`src/rtl/word_hold_buffer.sv`:
```
// Elastic first-word-fall-through holding buffer for Stage3 words.
// When empty, o_word keeps showing the most recently popped word.
module word_hold_buffer #(
  parameter  int unsigned WIDTH = 128,
  parameter  int unsigned DEPTH = 4,
  localparam int unsigned CNT_W = $clog2(DEPTH + 1)
) (
  input  logic             i_clk,
  input  logic             i_reset,
  input  logic             i_flush,
  input  logic             i_valid,
  output logic             o_ready,
  input  logic [WIDTH-1:0] i_word,
  output logic             o_valid,
  input  logic             i_ready,
  output logic [WIDTH-1:0] o_word,
  output logic [CNT_W-1:0] o_count,
  output logic             o_full,
  output logic             o_empty
);

  localparam int unsigned PTR_W = $clog2(DEPTH);

  logic [WIDTH-1:0] mem [DEPTH];
  logic [PTR_W-1:0] wr_ptr;
  logic [PTR_W-1:0] rd_ptr;
  logic [CNT_W-1:0] count_q;
  logic [WIDTH-1:0] hold_q;

  logic push;
  logic pop;
  logic full;
  logic empty;

  // Status is decoded from the registered count only, never from inputs.
  always_comb begin
    full  = (count_q == CNT_W'(DEPTH));
    empty = (count_q == '0);
    push  = i_valid & ~full;
    pop   = i_ready & ~empty;
  end

  always_ff @(posedge i_clk or negedge i_reset) begin
    if (!i_reset) begin
      wr_ptr  <= '0;
      rd_ptr  <= '0;
      count_q <= '0;
      hold_q  <= '0;
      for (int unsigned i = 0; i < DEPTH; i++) begin
        mem[i] <= '0;
      end
    end else if (i_flush) begin
      // Flush leaves hold_q alone so the last popped word stays visible.
      wr_ptr  <= '0;
      rd_ptr  <= '0;
      count_q <= '0;
    end else begin
      if (push) begin
        mem[wr_ptr] <= i_word;
        wr_ptr      <= wr_ptr + 1'b1;
      end
      if (pop) begin
        hold_q <= mem[rd_ptr];
        rd_ptr <= rd_ptr + 1'b1;
      end
      if (push && !pop) begin
        count_q <= count_q + 1'b1;
      end else if (pop && !push) begin
        count_q <= count_q - 1'b1;
      end
    end
  end

  always_comb begin
    o_ready = ~full;
    o_valid = ~empty;
    o_full  = full;
    o_empty = empty;
    o_count = count_q;
    o_word  = empty ? hold_q : mem[rd_ptr];
  end

endmodule
```
`config.mk`:
```
export PLATFORM = ihp-sg13g2
export DESIGN_NAME = word_hold_buffer
export DESIGN_NICKNAME = d
export VERILOG_FILES = /design/src/rtl/word_hold_buffer.sv
export SDC_FILE = /design/constraint.sdc
export NUM_CORES = 1
export LEC_CHECK = 0
export BUFFER_PORTS_ARGS = -buffer_cell sg13g2_buf_2
export CAP_MARGIN = 10
export CORE_AREA = 20 20 324 327
export DETAILED_ROUTE_END_ITERATION = 6
export DIE_AREA = 0 0 344 347
export PLACE_DENSITY = 0.82
export SLEW_MARGIN = 20
export SYNTH_ARGS = -nofsm -noshare
export SYNTH_HDL_FRONTEND = slang
export SYNTH_SLANG_ARGS = --single-unit
```
`constraint.sdc`:
```
create_clock -name i_clk -period 1.9 [get_ports i_clk]
set_clock_uncertainty 0.2 [all_clocks]
set_input_delay 0.095 -clock i_clk [delete_from_list [all_inputs] [get_ports i_clk]]
set_output_delay 0.095 -clock i_clk [all_outputs]
set_load 0.02 [all_outputs]
```
Word level (Yosys, flattened, before mapping)

Cells that the tools add are included.
W data, S select, Z words.

Register bits after elaboration: 647
Input bits: 133
Output and inout port bits: 135
Word-level logic and storage cells: 48

$add $sub $neg: 4
$lt $le $gt $ge: 3
Eq/ne operators: 1
Mux-type cells: 14
Bitwise operators: 7
Reduce and logical (&&, ||, !) cells: 11

Operator list:

| operator              | number |
|---|---|
| $bwmux W512           | 1 |
| $mux W128             | 4 |
| $bmux W128 S2         | 1 |
| $demux W128 S2        | 1 |
| $mux W3               | 3 |
| $mux W2               | 4 |
| $ge A3 B3 Y1 const B  | 2 |
| $not A2 Y3            | 2 |
| $add A2 B1 Y2 const B | 2 |
| $reduce_and A2 Y1     | 2 |
| $reduce_bool A2 Y1    | 2 |
| $add A3 B1 Y3 const B | 1 |
| $eq A3 B3 Y1 const B  | 1 |
| $logic_and A1 B1 Y1   | 3 |
| $logic_not A3 Y1      | 1 |
| $lt A3 B1 Y1 const B  | 1 |
| $not A1 Y1            | 3 |
| $reduce_bool A3 Y1    | 1 |
| $sub A3 B1 Y3 const B | 1 |
| $and A1 B1 Y1         | 2 |
| $logic_not A1 Y1      | 2 |

Logic depth before layout (Yosys ltp)

Gate-level depths: netlist of the first run.

Depth after elaboration: 8
Depth in mapped cells: 9
Gate-level depth less buffers: 4

Worst setup path after synthesis of the first run

Ideal clock, no wire load.

Path kind: register -> register
Start: register count_q[0], in the netlist o_count[0]
End: register mem[100] in the netlist's numbering
Setup time: 0.122 ns
Data arrival time: 1.096 ns
Data required time: 1.578 ns
Path slack: 0.483 ns
Stages on the path, launching flop included: 9
Buffers on the path: 4
Clock period less this slack: 1.417 ns
Path through: dfrbpq_1 -> buf_8 -> nor2_2 -> a21oi_2 -> and4_1 -> buf_8 -> buf_16 -> buf_16 -> mux2_1

Word-level cells in the longest chain between the ends: 4

Ends and longest elaborated chain:

| item                               | line | RTL |
|---|---|---|
| start, declared                    | 27   | `logic [CNT_W-1:0] count_q;` |
| start signal, assigned             | 67   | `count_q <= count_q + 1'b1;` |
| start signal, assigned             | 69   | `count_q <= count_q - 1'b1;` |
| $eq A3 B3 Y1                       | 37   | `full = (count_q == CNT_W'(DEPTH));` |
| $not A1 Y1                         | 39   | `push = i_valid & ~full;` |
| $and A1 B1 Y1                      | 39   |  |
| $reduce_and A2 Y1 (no source line) | n/a  |  |
| end signal, assigned by index      | 59   | `mem[wr_ptr] <= i_word;` |
| end, declared                      | 24   | `logic [WIDTH-1:0] mem [DEPTH];` |

Every way passes these cells.
A chain may end at the register's enable or synchronous reset.

Final worst setup path of the first run

Start: register count_q[0], in the netlist o_count[0]
End: output o_word[44]

Word-level cells in the longest chain between the ends: 2

Ends and longest elaborated chain:

| item             | line | RTL |
|---|---|---|
| $logic_not A3 Y1 | 38   | `empty = (count_q == '0);` |
| $mux W128        | 80   | `o_word = empty ? hold_q : mem[rd_ptr];` |
| end, declared    | 16   | `output logic [WIDTH-1:0] o_word,` |

Every way passes these cells.

==> results.ini, run 1 <==
[die]
ios=268
die-area_mm2=0.119
start_util_pct=58.8
core_mm2=0.0919
die_h_um=347
die_w_um=344
rows=80
tap_cells=0

[layout]
layout-drive-gt1-share_pct=20.7
multi_input_area_mm2=0.0192
fillers=3350
syn_to_final_growth_pct=18.3
design_area_mm2=0.0639
fin_cells=2433
num_antenna_cells=0
final_core_util_pct=69.5
nets=2552
seq_area_mm2=0.0317

[detailed_routing]
drtIter0Drc=814
vias=17100
wl_per_cell_um=41.1
via_per_inst=7.03
wirelength_mm=100
first_pass_iters=4
ant_nets=0
drc=0

[placed_design]
place_ws_ns=0.0800
dp_hpwl_mm=71.6
dpl-instance-area_mm2=0.0563
io_buffers=267
place_congestion=0.525
dp.cells=2183

[min_path]
hold_end=hold_q[57]$_DFFE_PN0P_
worstHoldPathType=flip-flop to flip-flop
min_path_cells=1
worstHoldStart=hold_q[57]$_DFFE_PN0P_

[timing]
clock.fmax_mhz=563
relSlewSlack_pct=87.3
finalSetupTns_ns=0
fin_ws_ns=0.125
slew_viol_final=0
drv_fanout=1
rsz0062_at_grt=false
hold_violations=0
setup_viol=0
period_minus_slack_ns=1.77
finalCritPeriodShare_pct=93.4
worst_slew_pin_slew_ns=0.318
hold_ws_ns=0.114

[setup_path]
cp.required_ns=1.60
crit_cells=6
worst-path-buf-inv=4
crit_top_cell=buf_2
regToRegSetupSlack_ns=0.18
worstSetupEndpointType=output port
cpPeakStageDelay_ns=0.22
critical_path_class=flip-flop to output port
crit_fanout=8
cp_cell_sequence=or3_2, buf_8, buf_2, buf_2, mux2_1, buf_2
cp.arrival_ns=1.48
r2r-start=o_count[2]$_DFFE_PN0P_
crit_slowest_cell=dfrbpq_2
worst-r2r-cell-count=8
cpLargestDelayFamily=buffers and inverters
timing.rr.end=mem[367]$_DFFE_PN0P_
worstSetupStartpointType=flip-flop

[global_routing]
antenna_found_initial=0
overflow=0
grt_pass1_wl_mm=151
track_usage_pct=10.7
grt_pass1_vias=19500
grt_max_degree=17

[power_and_ir_drop]
power.leakage_nw=2410
vdd_drop_max_mv=9.85
power_density_mw_per_mm2=723
finalPower_mw=46.2

[run_status]
violations=max-fanout violations
outcome=finished with violations

[logic_synthesis]
synth.avg_cell_area_um2=31.4
synth_compound_area_share_pct=0.168
synth_area_mm2=0.0540
yosys.area.top_type=dfrbpq_1
ys_warn_count=1
synth_comb_area_leader=multiplexers
yosysMostFrequentCell=mux2_1
ys_seq_elements=647
synth_top_area_share_pct=58.7
synthMuxAreaShare_pct=34.8
synth_common_cells=768 x mux2_1, 647 x dfrbpq_1, 128 x mux4_1
synthTopCellsByArea=dfrbpq_1 59%, mux2_1 26%, mux4_1 9.0%
synth_simple_gate_area_share_pct=0.554
synth.distinct_cells=29
synthFlopType=dfrbpq_1
ys_seq_area_share_pct=58.7
syn_inst=1719
synthXorXnorAreaFrac_pct=0.0806
synthesis.nets=1852

[clocking]
clock-sinks=647
cts_inserted_buffers=98
root_buffer=buf_16
cts_max_path_buffers=3
tritoncts=done
path_clk_slew_ns=0.02
htreeDepth=4
clk_latency_ns=0.35

[flow_run]
max-cap-violations=0

==> registers in the layout, summed over array words and instances (netlist names) <==
register  cells
mem         512
hold_q      128
o_count       3
rd_ptr        2
wr_ptr        2
==> area by class of cell <==
class                      instances  share of cell area [%]
timing repair buffer             728                    12.2
multi-input combinational        939                    30.1
clock buffer                     113                    8.02
sequential                       647                    49.6
clock inverter                     1                 0.00852
inverter                           5                  0.0426
==> power by group <==
group | total, mW | internal, mW | switching, mW
sequential | 25.7 | 24.2 | 1.55
combinational | 7.70 | 4.49 | 3.20
clock | 12.7 | 8.62 | 4.13
total | 46.2 | 37.3 | 8.88
==> logic make-up (layout without fill, tap and decap cells) <==
family / Yosys count / after routing
xor gates and xnor gates: 3 / 3
DFF: 647 / 647
and+or+nand+nor: 31 / 31
muxes: 896 / 896
buffers and inverters: 133 / 847
AOI/OAI and AO/OA: 9 / 9
==> worst max-delay path by stage <==
stage,slack (ns),end,from
after floorplan,0.48,mem[100]$_DFFE_PN0P_,o_count[0]$_DFFE_PN0P_
after global placement,0.14,mem[317]$_DFFE_PN0P_,o_count[0]$_DFFE_PN0P_
after detailed placement,0.08,mem[366]$_DFFE_PN0P_,o_count[0]$_DFFE_PN0P_
after CTS,-0.01,o_word[72],rd_ptr[0]$_DFFE_PN0P_
after global routing,0.01,o_word[47],o_count[0]$_DFFE_PN0P_
final,0.13,o_word[44],o_count[0]$_DFFE_PN0P_
==> routing by layer <==
layer   vias up  GRT usage, %  wire, um
Metal2     8462          26.3     54100
Metal3      142          17.3     44900
Metal5        -             0         0
Metal4        0        0.0735       986
Metal1     8501             -         -
==> timing repair <==
item                       in CTS  in global routing
setup endpoints to repair     117                 92
hold endpoints to repair      521                  0
gates resized for setup        32                 32
pin swaps                       1                  1
hold buffers                  132                  0
setup buffers                   1                  3
==> layout by cell type (no fill, tap or decap), types with 4 or more instances in the layout <==
| master | netlist | routed |
|---|---|---|
| inv_1 | 5 | 6 |
| a21oi_1 | 4 | 4 |
| buf_16 | 36 | 113 |
| nand2_1 | 4 | 4 |
| buf_2 | 25 | 323 |
| mux4_1 | 128 | 128 |
| buf_8 | 36 | 32 |
| nor2_1 | 6 | 6 |
| mux2_1 | 768 | 768 |
| buf_4 | 15 | 28 |
| dlygate4sd3_1 | 0 | 132 |
| buf_1 | 16 | 213 |
| dfrbpq_1 | 647 | 645 |
No activity file was read; power rests on OpenSTA's default activity.
==> run 2, diff against run 1 <==
==> constraint.sdc (replaced) <==
create_clock -name i_clk -period 1.9 [get_ports i_clk]
set_clock_uncertainty 0.2 [all_clocks]
set_input_delay 0.19 -clock i_clk [delete_from_list [all_inputs] [get_ports i_clk]]
set_output_delay 0.19 -clock i_clk [all_outputs]
set_load 0.02 [all_outputs]
==> run 2 against run 1 <==
  * The flow still finishes with violations (max-fanout violations)
  * Clock power is essentially flat
  * Via count is essentially flat
  * Combinational power grew 2%
  * Cell count grew 0.99%
  * Worst setup slack lost 0.015 ns
  * Sequential power is essentially flat
  * Clock-buffer cell count is the same
  * Sequential cell count is the same
  * Non-clock buffer count grew 24
==> results.ini, run 2 (same netlist as run 1, synthesis figures left out) <==
[layout]
nets=2576
largest_reg_flops=512
num_antenna_cells=0
top_register=mem
fillers=3315
mostFrequentLayoutCells=763 x mux2_1, 645 x dfrbpq_1, 339 x buf_2
fin_cells=2457
seq_area_mm2=0.0317
syn_to_final_growth_pct=19.3
multi_input_area_mm2=0.0193
final_common_cell=mux2_1
layout-drive-gt1-share_pct=21.9
final_core_util_pct=70.1

[flow_run]
max-cap-violations=0

[clocking]
htreeDepth=4
cts_inserted_buffers=98
path_clk_slew_ns=0.03
root_buffer=buf_16
clk_latency_ns=0.35
tritoncts=done
clock-sinks=647
cts_max_path_buffers=3

[placed_design]
dp.cells=2195
place_congestion=0.525
dp_hpwl_mm=72.0
io_buffers=267

[die]
rows=80
die_w_um=344
die_h_um=347
core_mm2=0.0919
tap_cells=0
ios=268
start_util_pct=58.8
die-area_mm2=0.119

[global_routing]
antenna_found_initial=0
grt_pass1_vias=19300
grt_max_degree=17
grt_pass1_wl_mm=150
track_usage_pct=10.7
overflow=0

[power_and_ir_drop]
vdd_drop_max_mv=9.32
power_density_mw_per_mm2=719
power.leakage_nw=2390

[timing]
setup_viol=0
relSlewSlack_pct=87.7
finalSetupTns_ns=0
drv_fanout=1
finalCritPeriodShare_pct=94.2
period_minus_slack_ns=1.79
slew_viol_final=0
worst_slew_pin_slew_ns=0.309
clock.fmax_mhz=559
rsz0062_at_grt=true
hold_violations=0

[detailed_routing]
ant_nets=0
drc=0
metal2_length_mm=54.3
wl_metal3_mm=44.6
via_per_inst=6.96
wl_per_cell_um=40.7
top_layer=Metal5
drtIter0Drc=718
wirelength_mm=100
vias=17100
wl_metal4_mm=1.13
first_pass_iters=4

[min_path]
worstHoldPathType=flip-flop to flip-flop

[setup_path]
critical_path_class=flip-flop to output port
worstSetupStartpointType=flip-flop
cp.required_ns=1.51
cpPeakStageDelay_ns=0.28
crit_top_cell=buf_4
crit_fanout=7
worst-path-buf-inv=3
cp_cell_sequence=buf_4, buf_4, mux4_1, mux2_1, buf_2
worstSetupEndpointType=output port
cpLargestDelayFamily=buffers and inverters
crit_slowest_cell=mux4_1
cp.arrival_ns=1.40

[run_status]
outcome=finished with violations
violations=max-fanout violations

## run 2: changes by cell type in the layout (fill, tap and decap cells not counted), sizes merged
| cell | before | now |
|---|---|---|
| buf | 709 | 733 |
## run 2: worst paths after layout
| check | startpoint | to | slack, ns | cells after the start |
|---|---|---|---|---|
| hold reg to reg | mem[379]$_DFFE_PN0P_ | mem[379]$_DFFE_PN0P_ | 0.11 | 1 |
| setup reg to reg | o_count[0]$_DFFE_PN0P_ | mem[381]$_DFFE_PN0P_ | 0.24 | 7 |
| min in group asynchronous | i_reset | mem[62]$_DFFE_PN0P_ | 0.30 | 3 |
| max in group asynchronous | i_reset | hold_q[103]$_DFFE_PN0P_ | 0.52 | 6 |
| setup / recovery | rd_ptr[0]$_DFFE_PN0P_ | o_word[119] | 0.11 | 5 |
| hold / removal | mem[379]$_DFFE_PN0P_ | mem[379]$_DFFE_PN0P_ | 0.11 | 1 |
## run 2: power by group
part	switching (mW)	internal [mW]
logic	3.21	4.62
registers	1.53	24.2
clock network	4.13	8.62
total	8.87	37.4
## run 2: through the flow
step / instance area, um^2 / worst slack (ns) / hold slack [ns] / power [mW]
floorplan: 54000 / 0.483 / 0.0870 / 30.5
finish: 64400 / 0.110 / 0.114 / 46.3
CTS: 64000 / -0.0370 / 0.117 / 46.2
global route: 64400 / -0.0158 / 0.120 / 47.6
detailed placement: 56500 / 0.202 / 0.109 / 33.2
global placement: 56500 / 0.245 / 0.108 / 32.8
## run 2: worst reg2reg max path: cells and delay by family (launching register included)
family                 cells  stage delay [ns]
flip-flops                 1             0.22
multiplexers               1             0.23
AND/OR/NAND/NOR            2             0.17
buffers and inverters      3             0.62
AO/OA/AOI/OAI              1             0.12
## run 2: cell type report
cell class | count | share of cell area, %
clock inverters | 1 | 0.00845
clock buffers | 113 | 7.96
multi-input cells | 939 | 29.9
inverters | 5 | 0.0422
repair buffers | 752 | 12.9
flip-flops and latches | 647 | 49.2
## run 2: what timing repair did
item	4_1_cts	5_1_grt
endpoints found under the setup margin	123	91
pin swaps	1	0
setup buffers	4	12
hold endpoints to repair	520	0
hold buffers	132	0
gates resized for setup	43	47
## run 2: layer usage
layer | vias up | global-route usage [%]
Metal1 | 8548 | -
Metal2 | 8395 | 26.0
Metal3 | 157 | 17.4
Metal4 | 2 | 0.0630
Metal5 | - | 0
==> run 3, diff against run 2 <==
--- a/config.mk
+++ b/config.mk
@@ -7,10 +7,10 @@
 export LEC_CHECK = 0
 export BUFFER_PORTS_ARGS = -buffer_cell sg13g2_buf_2
 export CAP_MARGIN = 10
-export CORE_AREA = 20 20 324 327
+export CORE_AREA = 20 20 329 332
 export DETAILED_ROUTE_END_ITERATION = 6
-export DIE_AREA = 0 0 344 347
-export PLACE_DENSITY = 0.82
+export DIE_AREA = 0 0 349 352
+export PLACE_DENSITY = 0.79
 export SLEW_MARGIN = 20
 export SYNTH_ARGS = -nofsm -noshare
 export SYNTH_HDL_FRONTEND = slang
==> run 3 against run 2 <==
  * The flow still finishes with violations (max-fanout violations)
  * Critical path depth up 1
  * Via count down 1.5%
  * Utilization shrank 1.5 points
  * Highest routed layer is now Metal4
  * First-iteration DRC count fell by 4.5%
  * Clock-buffer cell count unchanged
==> results.ini, run 3 (same netlist as run 1, synthesis figures left out) <==
[placed_design]
dp_hpwl_mm=73.6
place_ws_ns=-0.0999
place_congestion=0.554
io_buffers=267
dpl-instance-area_mm2=0.0568
dp.cells=2191

[detailed_routing]
wl_per_cell_um=40.8
ant_nets=0
vias=16800
drc=0
via_per_inst=6.88
wirelength_mm=100
drtIter0Drc=686
first_pass_iters=4

[setup_path]
cpPeakStageDelay_ns=0.19
cp_cell_sequence=or3_1, buf_8, buf_2, buf_2, mux2_1, buf_2
timing.rr.end=mem[58]$_DFFE_PN0P_
worstSetupStartpointType=flip-flop
crit_top_cell=buf_2
crit_fanout=8
cp.required_ns=1.51
worstSetupEndpointType=output port
r2r-start=o_count[0]$_DFFE_PN0P_
cp.arrival_ns=1.43
worst-r2r-cell-count=8
crit_slowest_cell=dfrbpq_2
critical_path_class=flip-flop to output port
regToRegSetupSlack_ns=0.09

[power_and_ir_drop]
combinationalPowerShare_pct=17.0
power_density_mw_per_mm2=715
p_sw_share_pct=19.1
finalPower_mw=46.3
vdd_drop_max_mv=16.5
p_clk_share_pct=27.5
intPower_mw=37.5
p_switching_mw=8.84
seq_power_share_pct=55.5
power.leakage_nw=2540

[global_routing]
grt_pass1_wl_mm=150
grt_pass1_vias=19500
overflow=0
track_usage_pct=10.5
grt_max_degree=17
antenna_found_initial=0

[timing]
relSlewSlack_pct=88.0
period_minus_slack_ns=1.82
fin_ws_ns=0.0821
rsz0062_at_grt=true
finalSetupTns_ns=0
hold_violations=0
setup_viol=0
slew_viol_final=0
drv_fanout=1
clock.fmax_mhz=550
finalCritPeriodShare_pct=95.7
worst_slew_pin_slew_ns=0.302

[layout]
syn_to_final_growth_pct=20.0
fillers=3516
mostFrequentLayoutCells=763 x mux2_1, 643 x dfrbpq_1, 316 x buf_2
top_register=mem
fin_cells=2450
layout-drive-gt1-share_pct=22.3
final_common_cell=mux2_1
design_area_mm2=0.0648
num_antenna_cells=0
largest_reg_flops=512
nets=2569

[min_path]
worstHoldStart=mem[103]$_DFFE_PN0P_
min_path_cells=1
hold_end=mem[103]$_DFFE_PN0P_
worstHoldPathType=flip-flop to flip-flop

[die]
tap_cells=0
die_h_um=352
start_util_pct=57.2
ios=268
core_mm2=0.0945
rows=81
die_w_um=349
die-area_mm2=0.123

[clocking]
root_buffer=buf_16
tritoncts=done
htreeDepth=4
cts_max_path_buffers=3
clk_latency_ns=0.34
cts_inserted_buffers=98
path_clk_slew_ns=0.02
clock-sinks=647

[flow_run]
max-cap-violations=0

[run_status]
outcome=finished with violations
violations=max-fanout violations

[run 3: changes by cell type in the layout (fill, tap and decap cells not counted), moves of 2 or more]
cell      before  now
buf_8         42   67
buf_1        208  194
dfrbpq_2       2    4
buf_4         27   31
dfrbpq_1     645  643
buf_2        339  316
[run 3: power groups by stage]
stage / sequential [mW] / clock, mW / combinational [mW]
floorplan: 25.2 / 0 / 5.25
detailed placement: 25.8 / 0 / 7.44
global placement: 25.6 / 0 / 7.27
global route: 26.0 / 13.3 / 8.47
CTS: 25.7 / 12.8 / 7.79
finish: 25.7 / 12.7 / 7.90
[run 3: how the worst max path moves through the flow]
| stage | cells past startpoint | start | slack (ns) | endpoint |
|---|---|---|---|---|
| 2_1_floorplan | 8 | o_count[0]$_DFFE_PN0P_ | 0.48 | mem[100]$_DFFE_PN0P_ |
| 3_3_place_gp | 7 | i_valid | 0.23 | mem[187]$_DFFE_PN0P_ |
| 3_5_place_dp | 7 | o_count[0]$_DFFE_PN0P_ | -0.1 | o_word[113] |
| 4_1_cts | 7 | o_count[1]$_DFFE_PN0P_ | -0.007 | o_word[113] |
| 5_1_grt | 7 | o_count[1]$_DFFE_PN0P_ | -0.05 | o_word[86] |
| 6_report | 6 | o_count[1]$_DFFE_PN0P_ | 0.08 | o_word[30] |
[run 3: critical path, delay by kind of cell, from the launching register on]
kind                   cells  cell delay, ns
buffers and inverters      4            0.54
flip-flops                 1            0.19
multiplexers               1            0.17
AND/OR/NAND/NOR            1            0.19
[run 3: timing repair]
item / 4_1_cts / 5_1_grt
endpoints found under the setup margin: 120 / 110
hold buffers: 132 / 0
endpoints found under the hold margin: 519 / 0
gates resized for setup: 52 / 46
setup buffers: 4 / 9
pin swaps: 1 / 1
[run 3: metrics by stage]
stage	hold WS [ns]	util (%)
after CTS	0.0943	68.1
after global routing	0.0905	68.6
after global placement	0.108	60.1
after floorplan	0.0870	-
after detailed placement	0.109	60.1
final	0.114	68.6
[run 3: final cells by class]
class	count	area, um^2	share of cell area, %
multi-input combinational	939	19300	29.7
clock inverter	1	5.44	0.00840
clock buffer	113	5130	7.91
inverter	5	27.2	0.0420
sequential	647	31700	48.9
timing repair buffer	745	8690	13.4
[run 3: per-layer routing]
| metal | up-vias | global-route usage (%) | routed length (um) |
|---|---|---|---|
| Metal3 | 108 | 18.6 | 49100 |
| Metal2 | 8200 | 23.9 | 50600 |
| Metal5 | - | 0 | 0 |
| Metal4 | 0 | 0.0312 | 385 |
| Metal1 | 8541 | - | - |
